==> src/rtl/senoide_pkg.sv <==
// Shared definitions for the sine generator / detector pair: sample width,
// default mid-scale and hysteresis codes, and the detector FSM encoding.
package senoide_pkg;

    localparam int LARG_AMOSTRA     = 8;
    localparam int MEIO_PADRAO      = 128;
    localparam int HIST_PADRAO      = 8;
    localparam int LARG_CONT_PADRAO = 16;

    typedef enum logic [1:0] {
        BUSCA    = 2'd0,
        PRIMEIRO = 2'd1,
        MEDINDO  = 2'd2
    } estado_det_t;

endpackage

==> src/rtl/detector_senoide_if.sv <==
// Sample and recovered-bit bus of detector_senoide.
// Optional `pico` signal exists only with DETECTOR_SENOIDE_AMPLITUDE_EN defined.
interface detector_senoide_if import senoide_pkg::*; #(
    parameter int LARG_CONT = LARG_CONT_PADRAO
) ();

    // amostra is consumed on every clock where amostra_valida=1; there is no
    // ready/backpressure. dado_valido is a one-cycle pulse qualifying
    // dado_periodo/periodo; the consumer must take it in that cycle.
    logic [LARG_AMOSTRA-1:0] amostra;
    logic                    amostra_valida;
    logic                    dado_rec;
    logic                    dado_valido;
    logic                    dado_periodo;
    logic [LARG_CONT-1:0]    periodo;
    logic                    travado;
    logic                    sem_sinal;
    estado_det_t             estado;
`ifdef DETECTOR_SENOIDE_AMPLITUDE_EN
    logic [LARG_AMOSTRA-1:0] pico;

    modport master (
        output amostra, amostra_valida,
        input  dado_rec, dado_valido, dado_periodo, periodo, travado, sem_sinal, estado, pico
    );
    modport slave (
        input  amostra, amostra_valida,
        output dado_rec, dado_valido, dado_periodo, periodo, travado, sem_sinal, estado, pico
    );
`else
    modport master (
        output amostra, amostra_valida,
        input  dado_rec, dado_valido, dado_periodo, periodo, travado, sem_sinal, estado
    );
    modport slave (
        input  amostra, amostra_valida,
        output dado_rec, dado_valido, dado_periodo, periodo, travado, sem_sinal, estado
    );
`endif

endinterface

==> src/rtl/detector_cruzamento.sv <==
// Registers the incoming sample and flags rising mid-scale crossings with
// hysteresis. Extra sample outputs exist only with DETECTOR_SENOIDE_AMPLITUDE_EN.
module detector_cruzamento import senoide_pkg::*; #(
    parameter int MEIO = MEIO_PADRAO,
    parameter int HIST = HIST_PADRAO
) (
    input  logic                    clk,
    input  logic                    rst,
    input  logic [LARG_AMOSTRA-1:0] amostra,
    input  logic                    amostra_valida,
    output logic                    ev
`ifdef DETECTOR_SENOIDE_AMPLITUDE_EN
    ,
    output logic [LARG_AMOSTRA-1:0] amostra_reg,
    output logic                    valida_reg
`endif
);

    localparam logic [LARG_AMOSTRA-1:0] LIM_BAIXO = LARG_AMOSTRA'(MEIO - HIST);
    localparam logic [LARG_AMOSTRA-1:0] LIM_ALTO  = LARG_AMOSTRA'(MEIO + HIST);

    logic [LARG_AMOSTRA-1:0] amostra_q;
    logic                    valida_q;
    logic                    armado;

    always_ff @(posedge clk or posedge rst) begin
        if (rst) begin
            amostra_q <= '0;
            valida_q  <= 1'b0;
        end else begin
            amostra_q <= amostra;
            valida_q  <= amostra_valida;
        end
    end

    // Arming below the low threshold and firing above the high one means
    // samples inside the hysteresis band can never produce a second event.
    assign ev = armado && valida_q && (amostra_q >= LIM_ALTO);

    always_ff @(posedge clk or posedge rst) begin
        if (rst) begin
            armado <= 1'b0;
        end else if (ev) begin
            armado <= 1'b0;
        end else if (valida_q && (amostra_q < LIM_BAIXO)) begin
            armado <= 1'b1;
        end
    end

`ifdef DETECTOR_SENOIDE_AMPLITUDE_EN
    assign amostra_reg = amostra_q;
    assign valida_reg  = valida_q;
`endif

endmodule

==> src/rtl/detector_senoide.sv <==
// FSK receiver: measures the period between rising crossings, classifies it
// and debounces the recovered bit. Optional peak output: DETECTOR_SENOIDE_AMPLITUDE_EN.
module detector_senoide import senoide_pkg::*; #(
    parameter int MEIO           = MEIO_PADRAO,
    parameter int HIST           = HIST_PADRAO,
    parameter int LIMIAR_PERIODO = 192,
    parameter int PERIODO_MAX    = 4096,
    parameter int CONFIRMA       = 2,
    parameter int LARG_CONT      = LARG_CONT_PADRAO
) (
    input  logic         CLOCK_50,
    input  logic         resetTop,
    detector_senoide_if.slave bus
);

    localparam int                   LARG_CONF = $clog2(CONFIRMA + 1);
    localparam logic [LARG_CONF-1:0] CONF_ALVO = LARG_CONF'(CONFIRMA);
    localparam logic [LARG_CONT-1:0] CONT_MAX  = '1;
    localparam logic [LARG_CONT-1:0] LIM_PERDA = LARG_CONT'(PERIODO_MAX);
    localparam logic [LARG_CONT-1:0] LIMIAR    = LARG_CONT'(LIMIAR_PERIODO);

    logic                 ev;
    logic [LARG_CONT-1:0] cont;
    estado_det_t          estado, estado_prox;
    logic                 reporta, perda;
    logic                 classe;
    logic [LARG_CONF-1:0] conf, conf_prox;
    logic                 ultima;
    logic                 dado_rec_q, dado_valido_q, dado_periodo_q;
    logic [LARG_CONT-1:0] periodo_q;

`ifdef DETECTOR_SENOIDE_AMPLITUDE_EN
    logic [LARG_AMOSTRA-1:0] amostra_reg, maximo, pico_q;
    logic                    valida_reg;
`endif

    detector_cruzamento #(
        .MEIO (MEIO),
        .HIST (HIST)
    ) u_cruzamento (
        .clk            (CLOCK_50),
        .rst            (resetTop),
        .amostra        (bus.amostra),
        .amostra_valida (bus.amostra_valida),
        .ev             (ev)
`ifdef DETECTOR_SENOIDE_AMPLITUDE_EN
        ,
        .amostra_reg    (amostra_reg),
        .valida_reg     (valida_reg)
`endif
    );

    // Loading 1 on the event makes the count at the next event equal the
    // number of clocks between the two crossings.
    always_ff @(posedge CLOCK_50 or posedge resetTop) begin
        if (resetTop) begin
            cont <= '0;
        end else if (ev) begin
            cont <= LARG_CONT'(1);
        end else if (cont != CONT_MAX) begin
            cont <= cont + 1'b1;
        end
    end

    always_ff @(posedge CLOCK_50 or posedge resetTop) begin
        if (resetTop) estado <= BUSCA;
        else          estado <= estado_prox;
    end

    // An event in the same cycle as the timeout takes priority.
    always_comb begin
        estado_prox = estado;
        reporta     = 1'b0;
        perda       = 1'b0;
        unique case (estado)
            BUSCA: begin
                if (ev) estado_prox = PRIMEIRO;
            end
            PRIMEIRO, MEDINDO: begin
                if (ev) begin
                    reporta     = 1'b1;
                    estado_prox = MEDINDO;
                end else if (cont >= LIM_PERDA) begin
                    perda       = 1'b1;
                    estado_prox = BUSCA;
                end
            end
            default: estado_prox = BUSCA;
        endcase
    end

    always_comb begin
        classe = (cont < LIMIAR);
        if (classe != ultima) conf_prox = LARG_CONF'(1);
        else if (conf >= CONF_ALVO) conf_prox = conf;
        else conf_prox = conf + 1'b1;
    end

    always_ff @(posedge CLOCK_50 or posedge resetTop) begin
        if (resetTop) begin
            dado_valido_q  <= 1'b0;
            dado_periodo_q <= 1'b0;
            periodo_q      <= '0;
            dado_rec_q     <= 1'b0;
            conf           <= '0;
            ultima         <= 1'b0;
        end else begin
            dado_valido_q <= reporta;
            if (reporta) begin
                periodo_q      <= cont;
                dado_periodo_q <= classe;
                ultima         <= classe;
                conf           <= conf_prox;
                if ((conf_prox >= CONF_ALVO) && (classe != dado_rec_q)) begin
                    dado_rec_q <= classe;
                end
            end else if (perda) begin
                conf <= '0;
            end
        end
    end

`ifdef DETECTOR_SENOIDE_AMPLITUDE_EN
    // Running maximum restarts at the crossing sample; its value at the next
    // crossing covers exactly one complete period.
    always_ff @(posedge CLOCK_50 or posedge resetTop) begin
        if (resetTop) begin
            maximo <= '0;
            pico_q <= '0;
        end else begin
            if (ev) maximo <= amostra_reg;
            else if (valida_reg && (amostra_reg > maximo)) maximo <= amostra_reg;
            if (reporta) pico_q <= maximo;
        end
    end

    assign bus.pico = pico_q;
`endif

    assign bus.dado_rec     = dado_rec_q;
    assign bus.dado_valido  = dado_valido_q;
    assign bus.dado_periodo = dado_periodo_q;
    assign bus.periodo      = periodo_q;
    assign bus.travado      = (estado == MEDINDO);
    assign bus.sem_sinal    = (estado != MEDINDO);
    assign bus.estado       = estado;

endmodule

==> src/flat_wrapper.sv <==
// flat-port wrapper written by rule: the top's interface ports become plain ports
module detector_senoide_flat import senoide_pkg::*;
#(
    parameter int MEIO           = MEIO_PADRAO,
    parameter int HIST           = HIST_PADRAO,
    parameter int LIMIAR_PERIODO = 192,
    parameter int PERIODO_MAX    = 4096,
    parameter int CONFIRMA       = 2,
    parameter int LARG_CONT      = LARG_CONT_PADRAO
)
  (CLOCK_50, resetTop, bus_amostra, bus_amostra_valida, bus_dado_rec, bus_dado_valido, bus_dado_periodo, bus_periodo, bus_travado, bus_sem_sinal, bus_estado);
  detector_senoide_if #(.LARG_CONT(LARG_CONT)) bus_i ();
  input  logic CLOCK_50;
  input  logic resetTop;
  input wire logic [$bits(bus_i.amostra)-1:0] bus_amostra;
  input wire logic [$bits(bus_i.amostra_valida)-1:0] bus_amostra_valida;
  output wire logic [$bits(bus_i.dado_rec)-1:0] bus_dado_rec;
  output wire logic [$bits(bus_i.dado_valido)-1:0] bus_dado_valido;
  output wire logic [$bits(bus_i.dado_periodo)-1:0] bus_dado_periodo;
  output wire logic [$bits(bus_i.periodo)-1:0] bus_periodo;
  output wire logic [$bits(bus_i.travado)-1:0] bus_travado;
  output wire logic [$bits(bus_i.sem_sinal)-1:0] bus_sem_sinal;
  output wire logic [$bits(bus_i.estado)-1:0] bus_estado;
  assign bus_i.amostra = bus_amostra;
  assign bus_i.amostra_valida = bus_amostra_valida;
  assign bus_dado_rec = bus_i.dado_rec;
  assign bus_dado_valido = bus_i.dado_valido;
  assign bus_dado_periodo = bus_i.dado_periodo;
  assign bus_periodo = bus_i.periodo;
  assign bus_travado = bus_i.travado;
  assign bus_sem_sinal = bus_i.sem_sinal;
  assign bus_estado = bus_i.estado;
  detector_senoide #(.MEIO(MEIO), .HIST(HIST), .LIMIAR_PERIODO(LIMIAR_PERIODO), .PERIODO_MAX(PERIODO_MAX), .CONFIRMA(CONFIRMA), .LARG_CONT(LARG_CONT)) u_core (.CLOCK_50(CLOCK_50), .resetTop(resetTop), .bus(bus_i));
endmodule
==> config.mk <==
export PLATFORM = ihp-sg13g2
export DESIGN_NAME = detector_senoide_flat
export DESIGN_NICKNAME = d
export VERILOG_FILES = /design/src/rtl/senoide_pkg.sv /design/src/rtl/detector_senoide_if.sv /design/src/rtl/detector_cruzamento.sv /design/src/rtl/detector_senoide.sv /design/src/flat_wrapper.sv
export SDC_FILE = /design/constraint.sdc
export NUM_CORES = 1
export LEC_CHECK = 0
export ABC_AREA = 1
export ABC_CLOCK_PERIOD_IN_PS = 1500
export BUFFER_PORTS_ARGS = -buffer_cell sg13g2_buf_2
export CAP_MARGIN = 5
export CORE_UTILIZATION = 50
export DETAILED_ROUTE_END_ITERATION = 10
export GPL_ROUTABILITY_DRIVEN = 0
export PLACE_DENSITY = 0.86
export SLEW_MARGIN = 20
export SYNTH_ARGS = -nofsm -noshare
export SYNTH_HDL_FRONTEND = slang
export SYNTH_HIERARCHICAL = 1
export SYNTH_SLANG_ARGS = --single-unit
==> constraint.sdc <==
create_clock -name CLOCK_50 -period 1.5 [get_ports CLOCK_50]
set_input_delay 0.225 -clock CLOCK_50 [delete_from_list [all_inputs] [get_ports CLOCK_50]]
set_output_delay 0.225 -clock CLOCK_50 [all_outputs]
set_load 0.1 [all_outputs]
==> impl_metrics.yaml, run 1 <==
worst_setup_path:
  critPathCaptureType: "flip-flop"
  cp_top_family: "simple AND/OR/NAND/NOR gates"
  crit_chain: "nand2_2 > nor3_2 > nand4_1 > nor3_2 > nand4_1 > buf_2 > nor3_2 > nand3_1 > buf_1 > nand2_1"
  crit_path_frequent_cell: "nor3_2"
  arrival_ns: 1.45
  crit_buf_inv: 2
  crit_path_start_kind: "flip-flop"
  crit_type: "flip-flop to flip-flop"
  slowest_stage: "dfrbpq_1"
  crit_start: "u_core/cont[0]"
  crit_required_ns: 1.61
  rr_startpoint: "u_core/cont[0]"
  crit_fanout: 5
  critPathMaxStageDelay_ns: 0.20
power:
  power.density_nw_per_um2: 814
  p_switching_uw: 1020
  ir_worst_vdd_mv: 5.91
  pwr-share-comb_pct: 26.1
  p_seq_share_pct: 59.7
  power_frac_clock_pct: 14.2
  leakage_uw: 0.201
  sw_frac_of_total_pct: 30.1
  p_int_uw: 2380
cts:
  clockRootBuffer: "buf_4"
  clk_pin_slew_worst_paths_ns: 0.04
  ctsHoldBuffers: 0
  cts.path.max_buffers: 2
  clkSinkCount: 46
  cts_made_buffers: 9
  cts_tree: "done"
  cts-htree-levels: 3
  insertion_delay_ns: 0.23
drt:
  vias: 1542
  wl_metal2_um: 3400
  metal3_length_um: 2100
  firstDrtPassIters: 4
  finalWirelength_um: 5770
  routed_via_density: 5.69
  ant_nets: 0
  routed-wl-metal4_um: 266
  avgRoutedWirePerCell_um: 21.3
  drt_iter0_drc: 82
  route.detailed.drc: 0
timing:
  tns_ns: 0
  finalSetupViolCount: 0
  rsz0062_at_grt: "no"
  skew_ns: 0.00321
  fin_crit_sh_pct: 89.4
  fanout_violations: 0
  hold_viol_final: 0
  final-max-slew-violation-count: 0
  layout_min_cycle_time_ns: 1.34
  slew_headroom_pct: 90.3
  worstMarginPinSlew_ns: 0.244
  fmax_mhz: 746
placement:
  dp.cells: 257
  dp_hpwl_um: 4430
  port_buffers: 30
  placed_area_um2: 4000
hold_path:
  min-delay-start: "bus_amostra[3]"
  min_path_type: "input port to flip-flop"
synth:
  yosysSeqAreaShare_pct: 62.2
  synth.avg_cell_area_um2: 16.8
  syn_nets: 226
  yosysUniqueCellTypes: 23
  syn_inst: 215
  yosys_register_bits: 46
  syn_area_um2: 3620
  yosysWarningCount: 5
die:
  die_w_um: 120
  die_y_um: 120
  coreArea_um2: 7030
  die-area_um2: 14400
  nWellTaps: 0
  placementRows: 22
  top_level_ports: 34
  start_util_pct: 51.5
finish:
  synthToLayoutAreaGrowth_pct: 15.3
  diodes: 0
  final_area_um2: 4170
  stdcell_count: 271
  fill_cells: 374
  utilization_pct: 59.4
  drive_above_1_share_pct: 22.9
  final_nets: 282
outcome:
  outcome: "completed"
global_route:
  grt_max_degree: 9
  grt_pass1_vias: 1489
  overflow: 0
  track_usage_pct: 5.88
  antenna_found_initial: 0
  grt_pass1_wl_um: 9210
job:
  cap_violations: 0
metrics by stage:
stage	hold WS (ns)	total power [µW]	worst slack [ns]
floorplan	0.257	2740	0.0247
global placement	0.277	2900	0.169
detailed placement	0.280	2940	0.101
CTS	0.0760	3410	0.0806
global route	0.0588	3530	0.000583
finish	0.0816	3400	0.159
layout by cell type (no fill, tap or decap), types with 10 or more instances in the layout:
cell and count:
buf_1 17, buf_4 10, inv_1 33, nand3_1 10
dfrbpq_1 46, nor2_1 11, o21ai_1 22, nand2_1 48
a21oi_1 10, buf_2 33
flip-flops by register name, indices dropped and copies added (netlist names):
register                       count
u_core/bus.periodo                16
u_core/bus.estado                  2
u_core/conf                        2
u_core/u_cruzamento/amostra_q      5
u_core/u_cruzamento/valida_q       1
u_core/cont                       16
u_core/bus.dado_valido             1
u_core/bus.dado_rec                1
u_core/u_cruzamento/armado         1
u_core/bus.dado_periodo            1
power by group through the flow:
stage	logic [µW]	clock network, µW	registers [µW]
global route	946	532	2050
CTS	885	493	2030
finish	886	484	2030
detailed placement	882	0	2050
global placement	856	0	2040
floorplan	313	0	2430
metal layers:
| layer | vias up | share of wire [%] | GRT usage, % |
|---|---|---|---|
| Metal1 | 824 | - | - |
| Metal4 | 0 | 4.6 | 0 |
| Metal3 | 41 | 36 | 7.57 |
| Metal5 | - | 0 | 0 |
| Metal2 | 677 | 59 | 17.2 |
cell families (layout without fill, tap and decap cells):
family	count (synthesis)	after routing	share of synthesized area, %
buffers and inverters	41	97	6.91
AO/OA/AOI/OAI	33	33	8.37
flip-flops	46	46	62.2
AND/OR/NAND/NOR	93	93	21.7
XOR/XNOR	2	2	0.802
layout make-up:
class / instances / area (µm²) / area share, %
inverter: 34 / 198 / 4.74
clock inverter: 2 / 10.9 / 0.261
timing repair buffer: 52 / 461 / 11.0
multi-input combinational: 128 / 1120 / 26.9
clock buffer: 9 / 131 / 3.13
sequential: 46 / 2250 / 54.0
synthesized netlist by cell type:
cell / n / area [µm²]
nand2b_1: 1 / 9.07
nor3_2: 3 / 49.0
nand2_2: 5 / 54.4
o21ai_1: 22 / 200
xnor2_1: 1 / 14.5
nor2_2: 5 / 54.4
nor2b_2: 1 / 12.7
inv_2: 1 / 7.26
buf_4: 1 / 14.5
nor3_1: 1 / 9.07
nand2_1: 48 / 348
nand3_1: 10 / 90.7
dfrbpq_1: 46 / 2250
nand4_1: 4 / 43.5
nor2b_1: 2 / 18.1
inv_4: 1 / 10.9
buf_1: 6 / 43.5
nor2_1: 12 / 87.1
xor2_1: 1 / 14.5
a21o_1: 1 / 12.7
inv_1: 32 / 174
and2_1: 1 / 9.07
a21oi_1: 10 / 90.7
path summary, 6_finish.rpt:
| kind | slack, ns | cells after the start | end |
|---|---|---|---|
| max reg2reg | 0.16 | 10 | u_core/cont[4] |
| min in group asynchronous | 0.35 | 2 | u_core/u_cruzamento/amostra_q[4] |
| min | 0.08 | 1 | u_core/u_cruzamento/amostra_q[3] |
| min reg2reg | 0.29 | 2 | u_core/bus.periodo[1] |
| max | 0.16 | 10 | u_core/cont[4] |
| max in group asynchronous | 0.77 | 4 | u_core/bus.periodo[5] |
timing repair:
item	in CTS	in global routing
setup buffers	0	3
endpoints found under the setup margin	0	15
gates resized for setup	0	2
(Power assumes the default switching activity.)
==> run 2, diff against run 1 <==
- ABC_AREA: 1 -> 0
- SETUP_SLACK_MARGIN: unset -> 0.4
==> run 2 against run 1 <==
Against the previous run: critical endpoint is now u_core/cont[13]; clock-buffer cell count increased by 5; non-clock buffer count increased by 14; critical path depth decreased by 3; combinational power decreased by 8.1%; largest power group unchanged; via count increased by 4.0%; area after synthesis increased by 2.2%; total power decreased by 1.2%; worst hold slack got worse by 0.0030 ns.
==> impl_metrics.yaml, run 2 <==
drt:
  routed-wl-metal4_um: 178
  avgRoutedWirePerCell_um: 23.5
  finalWirelength_um: 6280
  ant_nets: 0
  firstDrtPassIters: 4
  route.detailed.drc: 0
  wl_metal2_um: 3510
  vias: 1603
  routed_via_density: 6.00
  metal3_length_um: 2580
  drt_iter0_drc: 133
die:
  start_util_pct: 52.1
  coreArea_um2: 7110
  nWellTaps: 0
  die_w_um: 121
  top_level_ports: 34
  placementRows: 22
  die-area_um2: 14600
  die_y_um: 121
finish:
  seq_area_um2: 2270
  stdcell_count: 267
  final_nets: 273
  diodes: 0
  drive_above_1_share_pct: 24.7
  utilization_pct: 63.3
  final_area_um2: 4490
  fill_cells: 356
  final_common_cell: "dfrbpq_1"
  synthToLayoutAreaGrowth_pct: 21.5
  final_cell_mix: "dfrbpq_1 (37), buf_2 (33), buf_1 (32)"
  multi_input_area_um2: 1380
timing:
  layout_min_cycle_time_ns: 1.08
  tns_ns: 0
  final-max-slew-violation-count: 0
  hold_viol_final: 0
  skew_ns: 0.00750
  slew_headroom_pct: 90.7
  fin_crit_sh_pct: 71.8
  fanout_violations: 0
  worstMarginPinSlew_ns: 0.233
  finalSetupViolCount: 0
  fmax_mhz: 929
  rsz0062_at_grt: "yes"
worst_setup_path:
  crit_required_ns: 1.60
  crit_start: "u_core/cont[3]"
  arrival_ns: 1.17
  cp-endpoint: "u_core/cont[13]"
  regToRegSetupSlack_ns: 0.42
  crit_path_start_kind: "flip-flop"
  rr_startpoint: "u_core/cont[3]"
  timing.rr.end: "u_core/cont[13]"
  reg2reg_depth: 7
  critPathCaptureType: "flip-flop"
  crit_fanout: 8
  crit_type: "flip-flop to flip-flop"
global_route:
  grt_max_degree: 9
  overflow: 0
  antenna_found_initial: 0
  grt_pass1_vias: 1556
  track_usage_pct: 6.15
  grt_pass1_wl_um: 9770
placement:
  placed_area_um2: 4090
  port_buffers: 30
  dp_hpwl_um: 4560
  dp.cells: 234
synth:
  yosysWarningCount: 5
  ys_top_cells_by_area: "dfrbpq_1 (61%), mux2_1 (5.9%), o21ai_1 (4.2%)"
  synth-xor-area-share_pct: 1.18
  synth_compound_area_share_pct: 7.94
  yosys.area.top_type: "dfrbpq_1"
  yosysUniqueCellTypes: 27
  synth_comb_area_leader: "simple AND/OR/NAND/NOR gates"
  synth.most_common_cell: "dfrbpq_1"
  yosys_register_bits: 46
  synth.avg_cell_area_um2: 19.4
  yosysSeqAreaShare_pct: 60.9
  syn_area_um2: 3700
  yosys.area_share.simple_pct: 21.3
  syn_inst: 191
  synthMuxAreaShare_pct: 5.89
  synthTopCellsByCount: "dfrbpq_1 (46), o21ai_1 (17), nand2_1 (16), nand3_1 (14), mux2_1 (12)"
  syn_nets: 202
  synthFlopType: "dfrbpq_1"
  netlist.area_leader.share_pct: 60.9
power:
  p_total_uw: 3360
  leakage_uw: 0.189
  ir_worst_vdd_mv: 6.30
  power.density_nw_per_um2: 748
cts:
  cts.path.max_buffers: 2
  cts_made_buffers: 9
  clockRootBuffer: "buf_4"
  cts-htree-levels: 3
  ctsHoldBuffers: 0
  clk_pin_slew_worst_paths_ns: 0.04
  insertion_delay_ns: 0.23
  cts_tree: "done"
  clkSinkCount: 46
outcome:
  outcome: "completed"
job:
  cap_violations: 0
hold_path:
  min_path_type: "input port to flip-flop"
==> run 2: changes by cell type after synthesis, sizes merged, moves of 6 or more <==
cell / previous run / this run
inv: 34 / 11
nand2: 53 / 16
mux2: 0 / 12
nor2: 17 / 11
==> run 2: cell families (layout without fill, tap and decap cells) <==
kind of cell / Yosys count / after routing
and+or+nand+nor: 82 / 82
DFF: 46 / 46
AOI/OAI and AO/OA: 31 / 31
buffers and inverters: 17 / 93
muxes: 12 / 12
xor gates and xnor gates: 3 / 3
==> run 2: how the worst min path moves through the flow <==
stage / startpoint / to / slack [ns] / depth (start not counted)
floorplan: u_core/u_cruzamento/amostra_q[7] / u_core/u_cruzamento/armado / 0.25 / 1
global placement: u_core/u_cruzamento/amostra_q[7] / u_core/u_cruzamento/armado / 0.26 / 1
detailed placement: u_core/u_cruzamento/amostra_q[7] / u_core/u_cruzamento/armado / 0.27 / 1
CTS: bus_amostra[5] / u_core/u_cruzamento/amostra_q[5] / 0.07 / 1
global route: bus_amostra[5] / u_core/u_cruzamento/amostra_q[5] / 0.05 / 1
finish: bus_amostra[5] / u_core/u_cruzamento/amostra_q[5] / 0.08 / 1
==> run 2: layout make-up <==
type	count	area share [%]
Clock buffer	14	3.71
Clock inverter	2	0.242
Sequential cell	46	50.5
Inverter	11	1.49
Timing Repair Buffer	66	13.4
Multi-Input combinational cell	128	30.7
==> run 2: critical path: stages, from the launching register on <==
cell and delay, ns:
dfrbpq_2 0.19, nand4_1 0.11, buf_4 0.11, nor4_2 0.13, buf_4 0.14, buf_1 0.08, a21oi_1 0.08, nor3_2 0.09
==> run 2: per-stage QoR <==
step / hold slack, ns / setup slack (ns)
2_1_floorplan: 0.247 / 0.0397
3_3_place_gp: 0.259 / 0.318
3_5_place_dp: 0.266 / 0.264
4_1_cts: 0.0678 / 0.392
5_1_grt: 0.0490 / 0.337
6_report: 0.0786 / 0.423
==> run 2: where the power goes <==
group / switching (µW) / total (µW) / internal (µW)
combinational: 581 / 814 / 233
sequential: 96.4 / 2020 / 1920
clock: 264 / 526 / 262
==> run 2: repair_timing <==
action                                  in CTS  in global routing
cloned                                       0                  0
endpoints found under the setup margin      18                 21
setup buffers                                3                 14
pin swaps                                    2                  7
gates resized for setup                      9                 13
==> run 2: metal layers <==
layer / share of wire [%] / GRT usage (%)
Metal2: 56 / 16.8
Metal4: 2.8 / 0.0981
Metal5: 0 / 0
Metal3: 41 / 8.67
==> run 3, diff against run 2 <==
- ABC_CLOCK_PERIOD_IN_PS: 1500 -> 900
- clock period: 1.5 -> 0.9 ns (I/O delays scaled with it)
==> run 3 against run 2 <==
Against the previous run: the flow now finishes with violations (negative setup slack); worst setup slack got worse by 0.70 ns; maximum frequency fell by 8.9%; worst hold slack improved by 0.046 ns; core utilization increased by 28 points; clock power is 72% higher; critical path depth unchanged; die area is the same; non-clock buffer count is 85 higher; critical path type unchanged.
==> impl_metrics.yaml, run 3 (synthesized netlist as in run 2, its figures left out) <==
drt:
  ant_nets: 0
  route.detailed.drc: 0
  routed_via_density: 6.12
  vias: 2141
  routed-wl-metal4_um: 852
  metal3_length_um: 3720
  wl_metal2_um: 5610
  drt_iter0_drc: 268
  avgRoutedWirePerCell_um: 29.2
  firstDrtPassIters: 4
  finalWirelength_um: 10200
timing:
  rsz0062_at_grt: "yes"
  setup_ws_ns: -0.281
  tns_ns: -8.99
  layout_min_cycle_time_ns: 1.18
  slew_headroom_pct: 90.6
  final-max-slew-violation-count: 0
  worstMarginPinSlew_ns: 0.235
  fanout_violations: 0
  finalSetupViolCount: 41
  skew_ns: 0.0117
  fmax_mhz: 846
  hold_viol_final: 0
  fin_crit_sh_pct: 131
die:
  die_y_um: 121
  die_w_um: 121
  coreArea_um2: 7110
  die-area_um2: 14600
  nWellTaps: 0
  start_util_pct: 52.1
  top_level_ports: 34
  placementRows: 22
cts:
  clkSinkCount: 46
  clockRootBuffer: "buf_4"
  insertion_delay_ns: 0.23
  clk_pin_slew_worst_paths_ns: 0.05
  cts.path.max_buffers: 2
  cts_tree: "done"
  cts-htree-levels: 3
  cts_made_buffers: 9
finish:
  synthToLayoutAreaGrowth_pct: 74.8
  fill_cells: 172
  final_nets: 358
  final_common_cell: "buf_1"
  drive_above_1_share_pct: 38.0
  diodes: 0
  final_cell_mix: "buf_1 (86), dfrbpq_2 (32), buf_16 (27)"
global_route:
  overflow: 0
  grt_pass1_vias: 2059
  antenna_found_initial: 0
  grt_pass1_wl_um: 14100
  track_usage_pct: 8.91
  grt_max_degree: 9
worst_setup_path:
  arrival_ns: 1.29
  crit_type: "flip-flop to flip-flop"
  crit_path_start_kind: "flip-flop"
  critPathCaptureType: "flip-flop"
  crit_fanout: 8
  crit_required_ns: 1.01
placement:
  dp_hpwl_um: 5240
  port_buffers: 30
job:
  cap_violations: 0
outcome:
  outcome: "finished with violations"
  violations: "negative setup slack"
power:
  p_total_uw: 6880
  ir_worst_vdd_mv: 7.83
  leakage_uw: 0.127
  power.density_nw_per_um2: 1060
hold_path:
  min_path_type: "input port to async pin"
-- run 3: cell count changes in the layout (fill, tap and decap cells not counted), sizes merged --
cell / before / now
dlygate4sd3: 0 / 6
buf: 80 / 157
-- run 3: worst max-delay path: stages, from the launching register on --
cell	delay, ns
dfrbpq_1	0.20
nor4_2	0.21
nor2_2	0.14
buf_1	0.10
nand2_2	0.07
buf_8	0.11
buf_16	0.08
mux2_1	0.16
-- run 3: routing by layer --
layer   GRT usage [%]  share of wire, %
Metal5              0              0.23
Metal3           12.3                36
Metal4          0.131               8.3
Metal2           24.7                55
-- run 3: cell type report --
| class | count | area (µm²) | area share [%] |
|---|---|---|---|
| timing repair buffer | 151 | 2440 | 37.7 |
| clock inverter | 2 | 10.9 | 0.168 |
| inverter | 11 | 88.9 | 1.37 |
| clock buffer | 12 | 152 | 2.36 |
| multi-input combinational | 128 | 1470 | 22.7 |
| sequential | 46 | 2310 | 35.7 |
-- run 3: final timing paths --
check | start | to | slack, ns | cells past startpoint
min in group CLOCK_50 | u_core/bus.estado[1] | u_core/bus.estado[0] | 0.36 | 2
max in group asynchronous | resetTop | u_core/bus.estado[0] | 0.47 | 4
max reg2reg | u_core/u_cruzamento/amostra_q[5] | u_core/bus.periodo[13] | -0.28 | 7
max | u_core/u_cruzamento/amostra_q[5] | u_core/bus.periodo[13] | -0.28 | 7
min | resetTop | u_core/bus.periodo[14] | 0.12 | 2
min reg2reg | u_core/bus.estado[1] | u_core/bus.estado[0] | 0.36 | 2
-- run 3: through the flow --
step | instances | util (%) | setup WS, ns | area (µm²) | hold WS, ns
5_1_grt | 350 | 91.0 | -0.330 | 6470 | 0.109
6_report | 350 | 91.0 | -0.281 | 6470 | 0.125
2_1_floorplan | 191 | - | -0.468 | 3900 | 0.167
4_1_cts | 331 | 87.0 | -0.178 | 6180 | 0.110
3_3_place_gp | 273 | 64.3 | -0.186 | 4570 | 0.227
3_5_place_dp | 273 | 64.3 | -0.217 | 4570 | 0.228
-- run 3: power breakdown --
group | switching, µW | internal [µW]
Clock | 491 | 413
Sequential | 192 | 3240
Combinational | 1260 | 1290
-- run 3: timing repair --
item                                    4_1_cts  5_1_grt
setup buffers                                38       19
endpoints found under the setup margin       63       63
pin swaps                                    26       12
hold endpoints to repair                      6        0
gates resized for setup                     107       18
hold buffers                                  6        0
